### src/rtl/pipelined_multiplier.sv
// Pipelined shift-add multiplier: signed multiplicand x unsigned multiplier, one multiplier bit per stage.
// Define PIPE_MULT_SAT_EN to clamp the product to sat_width bits and report clamps on overflow.
`timescale 1ns/1ps
module pipelined_multiplier #(
  parameter int multiplicand_width = 12,
  parameter int multiplier_width = 6,
  localparam int stages = multiplier_width,
  localparam int product_width = multiplicand_width + multiplier_width,
  parameter int sat_width = 12
) (
  input  logic                                 clock,
  input  logic                                 reset_n,
  input  logic                                 input_valid,
  input  logic [5:0]                           input_tag,
  input  logic signed [multiplicand_width-1:0] multiplicand,
  input  logic [multiplier_width-1:0]          multiplier,
  output logic                                 output_valid,
  output logic [5:0]                           output_tag,
  output logic signed [product_width-1:0]      product,
  output logic                                 overflow
);

  localparam int part_width = product_width - 1;

  if (sat_width < 2 || sat_width > product_width) begin : g_bad_sat_width
    $error("sat_width must lie in [2, product_width]");
  end

  logic                          vld_p     [0:stages];
  logic [5:0]                    tag_p     [0:stages];
  logic                          neg_p     [0:stages];
  logic [part_width-1:0]         partial_p [0:stages];
  logic [multiplicand_width-1:0] mag_p     [0:stages-1];
  logic [multiplier_width-1:0]   mplr_p    [0:stages-1];

  logic signed [product_width-1:0] full_prod;
  logic signed [product_width-1:0] sat_prod;
  logic                            sat_hit;

  // Unsigned magnitude: the most negative input maps onto 2^(w-1), which still fits.
  function automatic logic [multiplicand_width-1:0] magnitude(
    input logic signed [multiplicand_width-1:0] v);
    return v[multiplicand_width-1] ? $unsigned(-v) : $unsigned(v);
  endfunction

  function automatic logic signed [product_width-1:0] apply_sign(
    input logic neg, input logic [part_width-1:0] mag);
    logic signed [product_width-1:0] mag_s;
    mag_s = $signed({1'b0, mag});
    return neg ? -mag_s : mag_s;
  endfunction

`ifdef PIPE_MULT_SAT_EN
  localparam logic signed [product_width-1:0] sat_max =
    product_width'((64'sd1 <<< (sat_width - 1)) - 64'sd1);
  localparam logic signed [product_width-1:0] sat_min = ~sat_max;

  function automatic logic signed [product_width-1:0] sat_clamp(
    input logic signed [product_width-1:0] v);
    if (v > sat_max) return sat_max;
    if (v < sat_min) return sat_min;
    return v;
  endfunction

  function automatic logic sat_detect(input logic signed [product_width-1:0] v);
    return (v > sat_max) || (v < sat_min);
  endfunction
`endif

  // Stage 0 and add stages: valid chain (reset-controlled)
  always_ff @(posedge clock) begin
    if (!reset_n) begin
      for (int i = 0; i <= stages; i++) vld_p[i] <= 1'b0;
    end else begin
      vld_p[0] <= input_valid;
      for (int i = 0; i < stages; i++) vld_p[i+1] <= vld_p[i];
    end
  end

  // Stage 0 capture, then stage i+1 adds mag<<i when multiplier bit i is set
  always_ff @(posedge clock) begin
    neg_p[0]     <= multiplicand[multiplicand_width-1];
    mag_p[0]     <= magnitude(multiplicand);
    mplr_p[0]    <= multiplier;
    tag_p[0]     <= input_tag;
    partial_p[0] <= '0;
    for (int i = 0; i < stages; i++) begin
      neg_p[i+1]     <= neg_p[i];
      tag_p[i+1]     <= tag_p[i];
      partial_p[i+1] <= mplr_p[i][i] ? partial_p[i] + (part_width'(mag_p[i]) << i)
                                     : partial_p[i];
    end
    for (int i = 0; i < stages - 1; i++) begin
      mag_p[i+1]  <= mag_p[i];
      mplr_p[i+1] <= mplr_p[i];
    end
  end

  always_comb begin
    full_prod = apply_sign(neg_p[stages], partial_p[stages]);
`ifdef PIPE_MULT_SAT_EN
    sat_prod  = sat_clamp(full_prod);
    sat_hit   = sat_detect(full_prod);
`else
    sat_prod  = full_prod;
    sat_hit   = 1'b0;
`endif
  end

  // Output register
  always_ff @(posedge clock) begin
    if (!reset_n) begin
      output_valid <= 1'b0;
      output_tag   <= '0;
      product      <= '0;
      overflow     <= 1'b0;
    end else begin
      output_valid <= vld_p[stages];
      output_tag   <= tag_p[stages];
      product      <= sat_prod;
      overflow     <= sat_hit;
    end
  end

endmodule

### config.mk
export PLATFORM = asap7
export DESIGN_NAME = pipelined_multiplier
export DESIGN_NICKNAME = d
export VERILOG_FILES = /design/src/rtl/pipelined_multiplier.sv
export SDC_FILE = /design/constraint.sdc
export NUM_CORES = 1
export LEC_CHECK = 0
export ABC_AREA = 0
export BUFFER_PORTS_ARGS = -buffer_cell BUFx2_ASAP7_75t_R
export CAP_MARGIN = 5
export CORE_UTILIZATION = 45
export CORNER = TC
export CTS_CLUSTER_SIZE = 20
export DETAILED_ROUTE_END_ITERATION = 12
export SLEW_MARGIN = 10
export SYNTH_ARGS = -nofsm -noshare
export SYNTH_HDL_FRONTEND = slang
export SYNTH_SLANG_ARGS = --single-unit
### constraint.sdc
# times in ps, capacitances in fF
create_clock -name clock -period 325 [get_ports clock]
set_input_delay 32.5 -clock clock [delete_from_list [all_inputs] [get_ports clock]]
set_output_delay 32.5 -clock clock [all_outputs]
set_load 3 [all_outputs]
==> results of run 1 <==
[Yosys cell counts, types with 9 or more instances]
| library cell | n | area (sq um) |
|---|---|---|
| OR2x2 | 29 | 2.54 |
| OA22x2 | 13 | 1.90 |
| MAJx2 | 27 | 3.54 |
| AND2x2 | 75 | 6.56 |
| AOI211x1 | 9 | 1.57 |
| BUFx2 | 48 | 3.50 |
| OAI21x1 | 46 | 5.37 |
| DFFHQNx1 | 265 | 77.3 |
| XNOR2x2 | 62 | 9.94 |
| OR4x1 | 16 | 1.63 |
| NAND2x1 | 44 | 3.85 |
| AO21x1 | 22 | 1.92 |
| AND3x1 | 49 | 4.29 |
| INVx1 | 198 | 8.66 |
| OR3x1 | 57 | 4.99 |
| AO221x1 | 13 | 1.90 |
| OA21x2 | 50 | 5.10 |
| NOR3x1 | 9 | 1.44 |
| AOI21x1 | 14 | 1.63 |
| NOR2x1 | 65 | 5.69 |
| XOR2x2 | 43 | 6.90 |
| OA211x2 | 12 | 1.40 |
[worst paths after layout]
kind | slack [ps] | cells past startpoint | from | to
max | 9 | 8 | mag_p[3][1] | partial_p[4][13]
max reg2reg | 9 | 8 | mag_p[3][1] | partial_p[4][13]
min | 9 | 5 | multiplicand[1] | mag_p[0][2]
min reg2reg | 37 | 1 | tag_p[4][2] | tag_p[5][2]
[timing repair]
| item | in CTS | in global routing |
|---|---|---|
| gates resized for setup | 1 | 3 |
| setup buffers | 0 | 1 |
| endpoints found under the hold margin | 42 | 3 |
| endpoints found under the setup margin | 1 | 2 |
| hold buffers | 112 | 3 |
[power groups by stage]
| stage | sequential [mW] | clock (mW) | combinational (mW) |
|---|---|---|---|
| 6_report | 1.40 | 0.861 | 1.12 |
| 5_1_grt | 1.41 | 0.911 | 1.18 |
| 4_1_cts | 1.40 | 0.880 | 1.13 |
| 3_5_place_dp | 1.43 | 0 | 1.10 |
| 3_3_place_gp | 1.43 | 0 | 1.09 |
| 2_1_floorplan | 1.37 | 0 | 1.04 |
[routing by layer]
layer  vias to the layer above  routed length [um]  track usage
M1                        4303                   -            -
M2                        4912                 810        0.116
M3                         208                1280        0.149
M4                          75                 118       0.0177
M5                           0                  70       0.0152
M6                           0                   0            0
M7                           -                   0            0
[state kept, by name, summed over array words and instances (netlist names)]
name	flops
mag_p	72
mplr_p	21
neg_p	7
output_tag	6
output_valid	1
partial_p	91
product	18
tag_p	42
vld_p	7
[per-stage QoR]
step                      cell area (sq um)  utilization
after floorplan                         169            -
after global placement                  177        0.477
after detailed placement                177        0.477
after CTS                               194        0.524
after global routing                    195        0.525
final                                   195        0.525
[logic make-up after synthesis]
family	after synthesis	share of synthesized area
simple gates	362	0.195
flops	265	0.457
buf+inv	247	0.0728
compound gates	202	0.148
xor+xnor	105	0.0996
fa+ha+maj	32	0.0270
other cells	1	0.000259
[layout make-up]
cell class	instances	area [sq um]
Fill cell	1844	176
Clock inverter	2	0.146
Tie cell	1	0.0437
Sequential cell	265	77.3
Clock buffer	53	8.94
Multi-Input combinational cell	701	79.4
Timing Repair Buffer	209	15.9
Tap cell	142	4.14
Inverter	198	8.72
[tightest hold or removal path, cell delays in order]
cell	delay (ps)
BUFx2	13
BUFx2	17
OA21x2	21
XOR2x2	26
BUFx2	17
[placed cells by master (no fill, tap or decap), types with 8 or more instances in the layout]
master / count
INVx1: 194
OA21x2: 50
XNOR2x2: 62
AO221x1: 13
AND3x1: 49
OA211x2: 12
NOR2x1: 65
NOR3x1: 9
OA22x2: 13
AOI211x1: 9
MAJx2: 27
OR2x2: 29
OA221x2: 8
OR4x1: 16
DFFHQNx1: 265
OR3x1: 57
AO21x1: 22
BUFx2: 170
BUFx10: 8
NAND2x1: 44
BUFx8: 28
AND2x2: 75
AOI21x1: 14
BUFx4f: 8
BUFx3: 43
XOR2x2: 43
OAI21x1: 46
==> flow_summary.ini, run 1 <==
[route]
drtIter0Drc = 180
wl_per_cell_um = 1.45
avgViaCountPerCell = 6.05
vias = 9498
drt_first_pass_iters = 4
wl_um = 2280
drtAntennaViolNets = 0
drc = 0

[sta]
final.min_clock_period_ps = 316
setup_viol = 0
fin_worst_skew_ps = 8.26
finalHoldViolCount = 0
min_period_over_period = 0.971
slew_headroom = 0.515
worst_slew_pin_slew_ps = 155
worst_slack_ps = 9.37
fmaxAchievable_ghz = 3.17
maxSlewViolCount = 0
whs_ps = 9.04
rsz0062_at_grt = false
setup_tns_ps = 0

[logic_synthesis]
synth_cell_types = 40
yosysWarningCount = 1
synth_area_sq_um = 169
netlist_instances = 1214
yosysSeqAreaShare = 0.457
syn_area_per_cell_sq_um = 0.139
synthFlopType = DFFHQNx1
synth.ff_latch_count = 265
async_flop_share = 0
synth_nets = 1246

[power]
clockPowerShare = 0.254
power.leakage_nw = 159
vdd_ir_drop_max_mv = 5.02
power_frac_seq = 0.414
p_total_mw = 3.38
p_comb_frac = 0.332
power_density_nw_per_um2 = 17400
p_sw_frac = 0.290
p_sw_mw = 0.981
p_int_mw = 2.40

[place]
dp_cells = 1400
place_worst_setup_slack_ps = 7.76
portBuffers = 51
routabilityCongestion = 0.525
dp_hpwl_um = 1720

[flow_run]
drv_cap = 0

[floorplan]
initial_core_util = 0.456
coreArea_sq_um = 371
die_w_um = 21.4
io_pins = 53
die_h_um = 21.4
die_area_sq_um = 457
rows = 71

[critical_path]
crit_family = simple AND/OR/NAND/NOR gates
crit_fanout = 3
path_cells = INVx2 -> FAx1 -> MAJx2 -> OA221x2 -> OR3x1 -> OR2x2 -> OA211x2 -> OR3x1
path_class = flop to flop
cp.arrival_ps = 410
crit_buf_inv = 1
cpPeakStageDelay_ps = 61
start_kind = flop
critPathMostFrequentCell = OR3x1
crit_required_ps = 419
end_kind = flop
cp_slowest_cell = DFFHQNx1

[layout]
finalNonFillerCells = 1571
antenna_cells = 0
area_growth_pct = 15.1
drive_gt1_frac = 0.415
fin_nets = 1439

[clock_network]
cts.sinks = 265
clockBufferDepth = 3
path_clk_slew_ps = 16
clk_latency_ps = 104
cts_buffers = 31
root_buffer = BUFx4
cts_tree = built
htree_levels = 1

[global_route]
grt_pass1_vias = 9336
grt_usage = 0.0623
grt_max_degree = 17
gr-total-overflow = 0
grt_pass1_wl_um = 3900

[status]
status = finished clean

[worst_hold_path]
min_path_type = input port to flop
Power figures use the tool's default switching activity.
==> run 2, diff against run 1 <==
--- a/config.mk
+++ b/config.mk
@@ -6,7 +6,7 @@
 export NUM_CORES = 1
 export LEC_CHECK = 0
 export ABC_AREA = 0
-export BUFFER_PORTS_ARGS = -buffer_cell BUFx2_ASAP7_75t_R
+export BUFFER_PORTS_ARGS = -buffer_cell BUFx4_ASAP7_75t_R
 export CAP_MARGIN = 5
 export CORE_UTILIZATION = 45
 export CORNER = TC
==> flow_summary.ini, run 2 (synthesis results as in run 1) <==
[flow_run]
drv_cap = 0

[sta]
setup_viol = 0
rsz0062_at_grt = false
worst_slew_pin_slew_ps = 157
finalHoldViolCount = 0
setup_tns_ps = 0
slew_headroom = 0.511
fin_worst_skew_ps = 6.52
final.min_clock_period_ps = 318
fmaxAchievable_ghz = 3.15
maxSlewViolCount = 0
worst_slack_ps = 7.04
whs_ps = 11.5
min_period_over_period = 0.978

[critical_path]
cp.arrival_ps = 402
critPathMostFrequentCell = OR3x1
crit_required_ps = 409
cp_slowest_cell = DFFHQNx1
path_class = flop to flop
end_kind = flop
path_cells = INVx2 -> FAx1 -> MAJx2 -> OA221x2 -> OR3x1 -> OR2x2 -> OA211x2 -> OR3x1
start_kind = flop
cpPeakStageDelay_ps = 60
crit_fanout = 3

[floorplan]
die_h_um = 21.4
coreArea_sq_um = 371
io_pins = 53
die_area_sq_um = 457
die_w_um = 21.4
rows = 71
initial_core_util = 0.456

[route]
avgViaCountPerCell = 6.10
vias = 9405
wl_um = 2250
drc = 0
dr_wl_m3_um = 1260
drt_first_pass_iters = 3
drtAntennaViolNets = 0
wl_per_cell_um = 1.46
drtIter0Drc = 185
m2_length_um = 808
wl_m4_um = 99

[power]
power_density_nw_per_um2 = 17200
p_comb_frac = 0.341
clockPowerShare = 0.237
p_total_mw = 3.31
power_frac_seq = 0.422
p_sw_frac = 0.293
p_int_mw = 2.34
p_sw_mw = 0.971
vdd_ir_drop_max_mv = 4.64
power.leakage_nw = 158

[global_route]
grt_pass1_wl_um = 3880
grt_max_degree = 17
grt_pass1_vias = 9419
gr-total-overflow = 0
grt_usage = 0.0621

[layout]
multiInputGateArea_sq_um = 79.4
finalNonFillerCells = 1543
antenna_cells = 0
drive_gt1_frac = 0.403
largest_reg_flops = 91
reg.largest.list = partial_p (91), mag_p (72), tag_p (42)
regArea_sq_um = 77.3
fin_nets = 1411
largest-register = partial_p
final_common_cell = DFFHQNx1
n_fill_cell = 1789
area_growth_pct = 14.1
most-common-layout-cells = 265 x DFFHQNx1, 194 x INVx1, 100 x BUFx2

[clock_network]
cts_buffers = 34
path_clk_slew_ps = 15
root_buffer = BUFx4
cts_setup_buffers = 0
cts.sinks = 265
clockBufferDepth = 3
cts_tree = built
htree_levels = 2
clk_latency_ps = 93

[status]
status = finished clean

[place]
routabilityCongestion = 0.525
dp_hpwl_um = 1710
dp_cells = 1397
portBuffers = 51
place_worst_setup_slack_ps = 7.93

[worst_hold_path]
min_path_type = input port to flop
-- run 2: cell types whose count changed in the layout (fill, tap and decap cells not counted), sizes merged --
cell  previous run  this run
BUF            262       235
INV            200       199
-- run 2: final cells by class --
cell class	instances	area share
Clock buffer	57	0.0422
Clock inverter	1	0.000378
Inverter	198	0.0452
Timing Repair Buffer	178	0.0782
Sequential cell	265	0.401
Multi-Input combinational cell	701	0.412
Tie cell	1	0.000227
Tap cell	142	0.0215
-- run 2: path summary, 6_finish.rpt --
check | from | to | slack, ps | cells after the start
min | multiplicand[9] | mag_p[0][9] | 11 | 4
max reg2reg | mag_p[3][1] | partial_p[4][13] | 7 | 8
max | mag_p[3][1] | partial_p[4][13] | 7 | 8
min reg2reg | tag_p[5][4] | tag_p[6][4] | 38 | 1
-- run 2: worst max-delay path: cells and delay by family, from the launching register on --
family	cells	cell delay, ps
fa+ha+maj	2	63
flops	1	60
buf+inv	1	18
simple gates	3	94
compound gates	2	73
-- run 2: power groups by stage --
stage / combinational (mW) / clock (mW) / sequential [mW]
final: 1.13 / 0.784 / 1.40
after global routing: 1.18 / 0.833 / 1.41
after CTS: 1.13 / 0.802 / 1.40
after detailed placement: 1.12 / 0 / 1.43
after global placement: 1.11 / 0 / 1.43
after floorplan: 1.04 / 0 / 1.37
-- run 2: timing repair --
| item | 4_1_cts | 5_1_grt |
|---|---|---|
| gates resized for setup | 0 | 4 |
| hold buffers | 87 | 1 |
| endpoints found under the hold margin | 42 | 1 |
| setup endpoints to repair | 0 | 2 |
-- run 2: per-layer routing --
metal / share of wire / track usage
M4: 0.044 / 0.0175
M7: 0 / 0
M5: 0.035 / 0.0191
M3: 0.56 / 0.148
M6: 0 / 0
M2: 0.36 / 0.113
-- run 2: stage by stage --
stage	utilization	cell area [sq um]
finish	0.521	193
global route	0.521	193
CTS	0.520	193
detailed placement	0.481	178
global placement	0.481	178
floorplan	-	169
==> run 3, diff against run 2 <==
--- a/config.mk
+++ b/config.mk
@@ -6,12 +6,13 @@
 export NUM_CORES = 1
 export LEC_CHECK = 0
 export ABC_AREA = 0
-export BUFFER_PORTS_ARGS = -buffer_cell BUFx4_ASAP7_75t_R
+export BUFFER_PORTS_ARGS = -buffer_cell BUFx3_ASAP7_75t_R
 export CAP_MARGIN = 5
-export CORE_UTILIZATION = 45
+export CORE_UTILIZATION = 52
 export CORNER = TC
 export CTS_CLUSTER_SIZE = 20
 export DETAILED_ROUTE_END_ITERATION = 12
+export PLACE_DENSITY = 0.71
 export SLEW_MARGIN = 10
 export SYNTH_ARGS = -nofsm -noshare
 export SYNTH_HDL_FRONTEND = slang
==> flow_summary.ini, run 3 (synthesis results as in run 1) <==
[status]
status = finished clean

[route]
avgViaCountPerCell = 6.18
vias = 9598
drt_first_pass_iters = 4
drtAntennaViolNets = 0
drc = 0
drtIter0Drc = 185
wl_per_cell_um = 1.46
wl_um = 2270

[global_route]
grt_usage = 0.0695
grt_max_degree = 18
grt_pass1_vias = 9272
gr-total-overflow = 0
grt_pass1_wl_um = 3880

[critical_path]
r2r_cells = 8
crit_required_ps = 419
end_kind = flop
r2r_setup_slack_ps = 8
start_kind = flop
crit_fanout = 3
path_class = flop to flop
cp.arrival_ps = 411

[sta]
setup_viol = 0
finalHoldViolCount = 0
fin_worst_skew_ps = 6.62
slew_headroom = 0.522
rsz0062_at_grt = false
min_period_over_period = 0.974
final.min_clock_period_ps = 317
worst_slack_ps = 8.36
worst_slew_pin_slew_ps = 153
whs_ps = 6.44
maxSlewViolCount = 0
setup_tns_ps = 0
fmaxAchievable_ghz = 3.16

[power]
p_sw_mw = 0.990
p_sw_frac = 0.286
p_total_mw = 3.46
power.leakage_nw = 162
power_frac_seq = 0.406
p_int_mw = 2.47
power_density_nw_per_um2 = 17700
p_comb_frac = 0.323
vdd_ir_drop_max_mv = 5.05
clockPowerShare = 0.271

[floorplan]
die_area_sq_um = 401
initial_core_util = 0.528
coreArea_sq_um = 320
io_pins = 53
die_w_um = 20.0
rows = 66
die_h_um = 20.0

[place]
place_worst_setup_slack_ps = 7.46
dp_cells = 1383
dp_hpwl_um = 1640
routabilityCongestion = 0.550
dpl-instance-area_sq_um = 177
portBuffers = 51

[clock_network]
htree_levels = 1
cts_buffers = 30
cts_tree = built
cts.sinks = 265
clk_latency_ps = 102
root_buffer = BUFx4
clockBufferDepth = 3
path_clk_slew_ps = 17

[layout]
most-common-layout-cells = 265 x DFFHQNx1, 194 x INVx1, 118 x BUFx2
largest_reg_flops = 91
final_common_cell = DFFHQNx1
antenna_cells = 0
final_util = 0.609
reg.largest.list = partial_p (91), mag_p (72), tag_p (42)
stdcell_area_sq_um = 195
area_growth_pct = 15.5
finalNonFillerCells = 1553
fin_nets = 1429
drive_gt1_frac = 0.412
largest-register = partial_p

[flow_run]
drv_cap = 0

[worst_hold_path]
min_path_cells = 5
min_path_type = input port to flop
## run 3: changes by cell type in the layout (fill, tap and decap cells not counted), sizes merged
cell / change
INV: +2
BUF: +18
## run 3: layout make-up
type                       instances  area (sq um)
clock buffer                      53          9.80
clock inverter                     3         0.219
fill                            1491           125
inverter                         198          8.72
multi-input combinational        701          79.5
sequential                       265          77.3
tap                              132          3.85
tie                                1        0.0437
timing repair buffer             200          15.8
## run 3: routing by layer
| layer | GRT usage | wire length [um] | vias up |
|---|---|---|---|
| M6 | 0 | 0 | 0 |
| M1 | - | - | 4287 |
| M4 | 0.0175 | 121 | 56 |
| M2 | 0.127 | 785 | 5010 |
| M7 | 0 | 0 | - |
| M5 | 0.0153 | 63 | 0 |
| M3 | 0.172 | 1300 | 245 |
## run 3: what timing repair did
action / in CTS / in global routing
endpoints found under the setup margin: 0 / 5
resized for setup: 0 / 5
hold buffers: 113 / 0
hold endpoints to repair: 42 / 0
setup buffers: 0 / 1
## run 3: path summary, 6_finish.rpt
| kind | start | to |
|---|---|---|
| worst max-delay path | mag_p[2][1] | partial_p[3][12] |
| worst min-delay path | multiplicand[6] | mag_p[0][6] |
| worst max register to register | mag_p[2][1] | partial_p[3][12] |
| worst min register to register | partial_p[3][2] | partial_p[4][2] |
## run 3: worst max-delay path: stages (launching register included)
cell	delay, ps
DFFHQNx1	61
INVx2	17
FAx1	25
MAJx2	37
OA221x2	35
OR3x1	37
OR2x2	31
OA211x2	38
OR3x1	27
## run 3: power groups by stage
stage	clock [mW]	sequential, mW	combinational (mW)
after floorplan	0	1.37	1.04
after global placement	0	1.43	1.08
after detailed placement	0	1.44	1.09
after CTS	0.951	1.41	1.12
after global routing	0.982	1.42	1.17
final	0.938	1.40	1.12
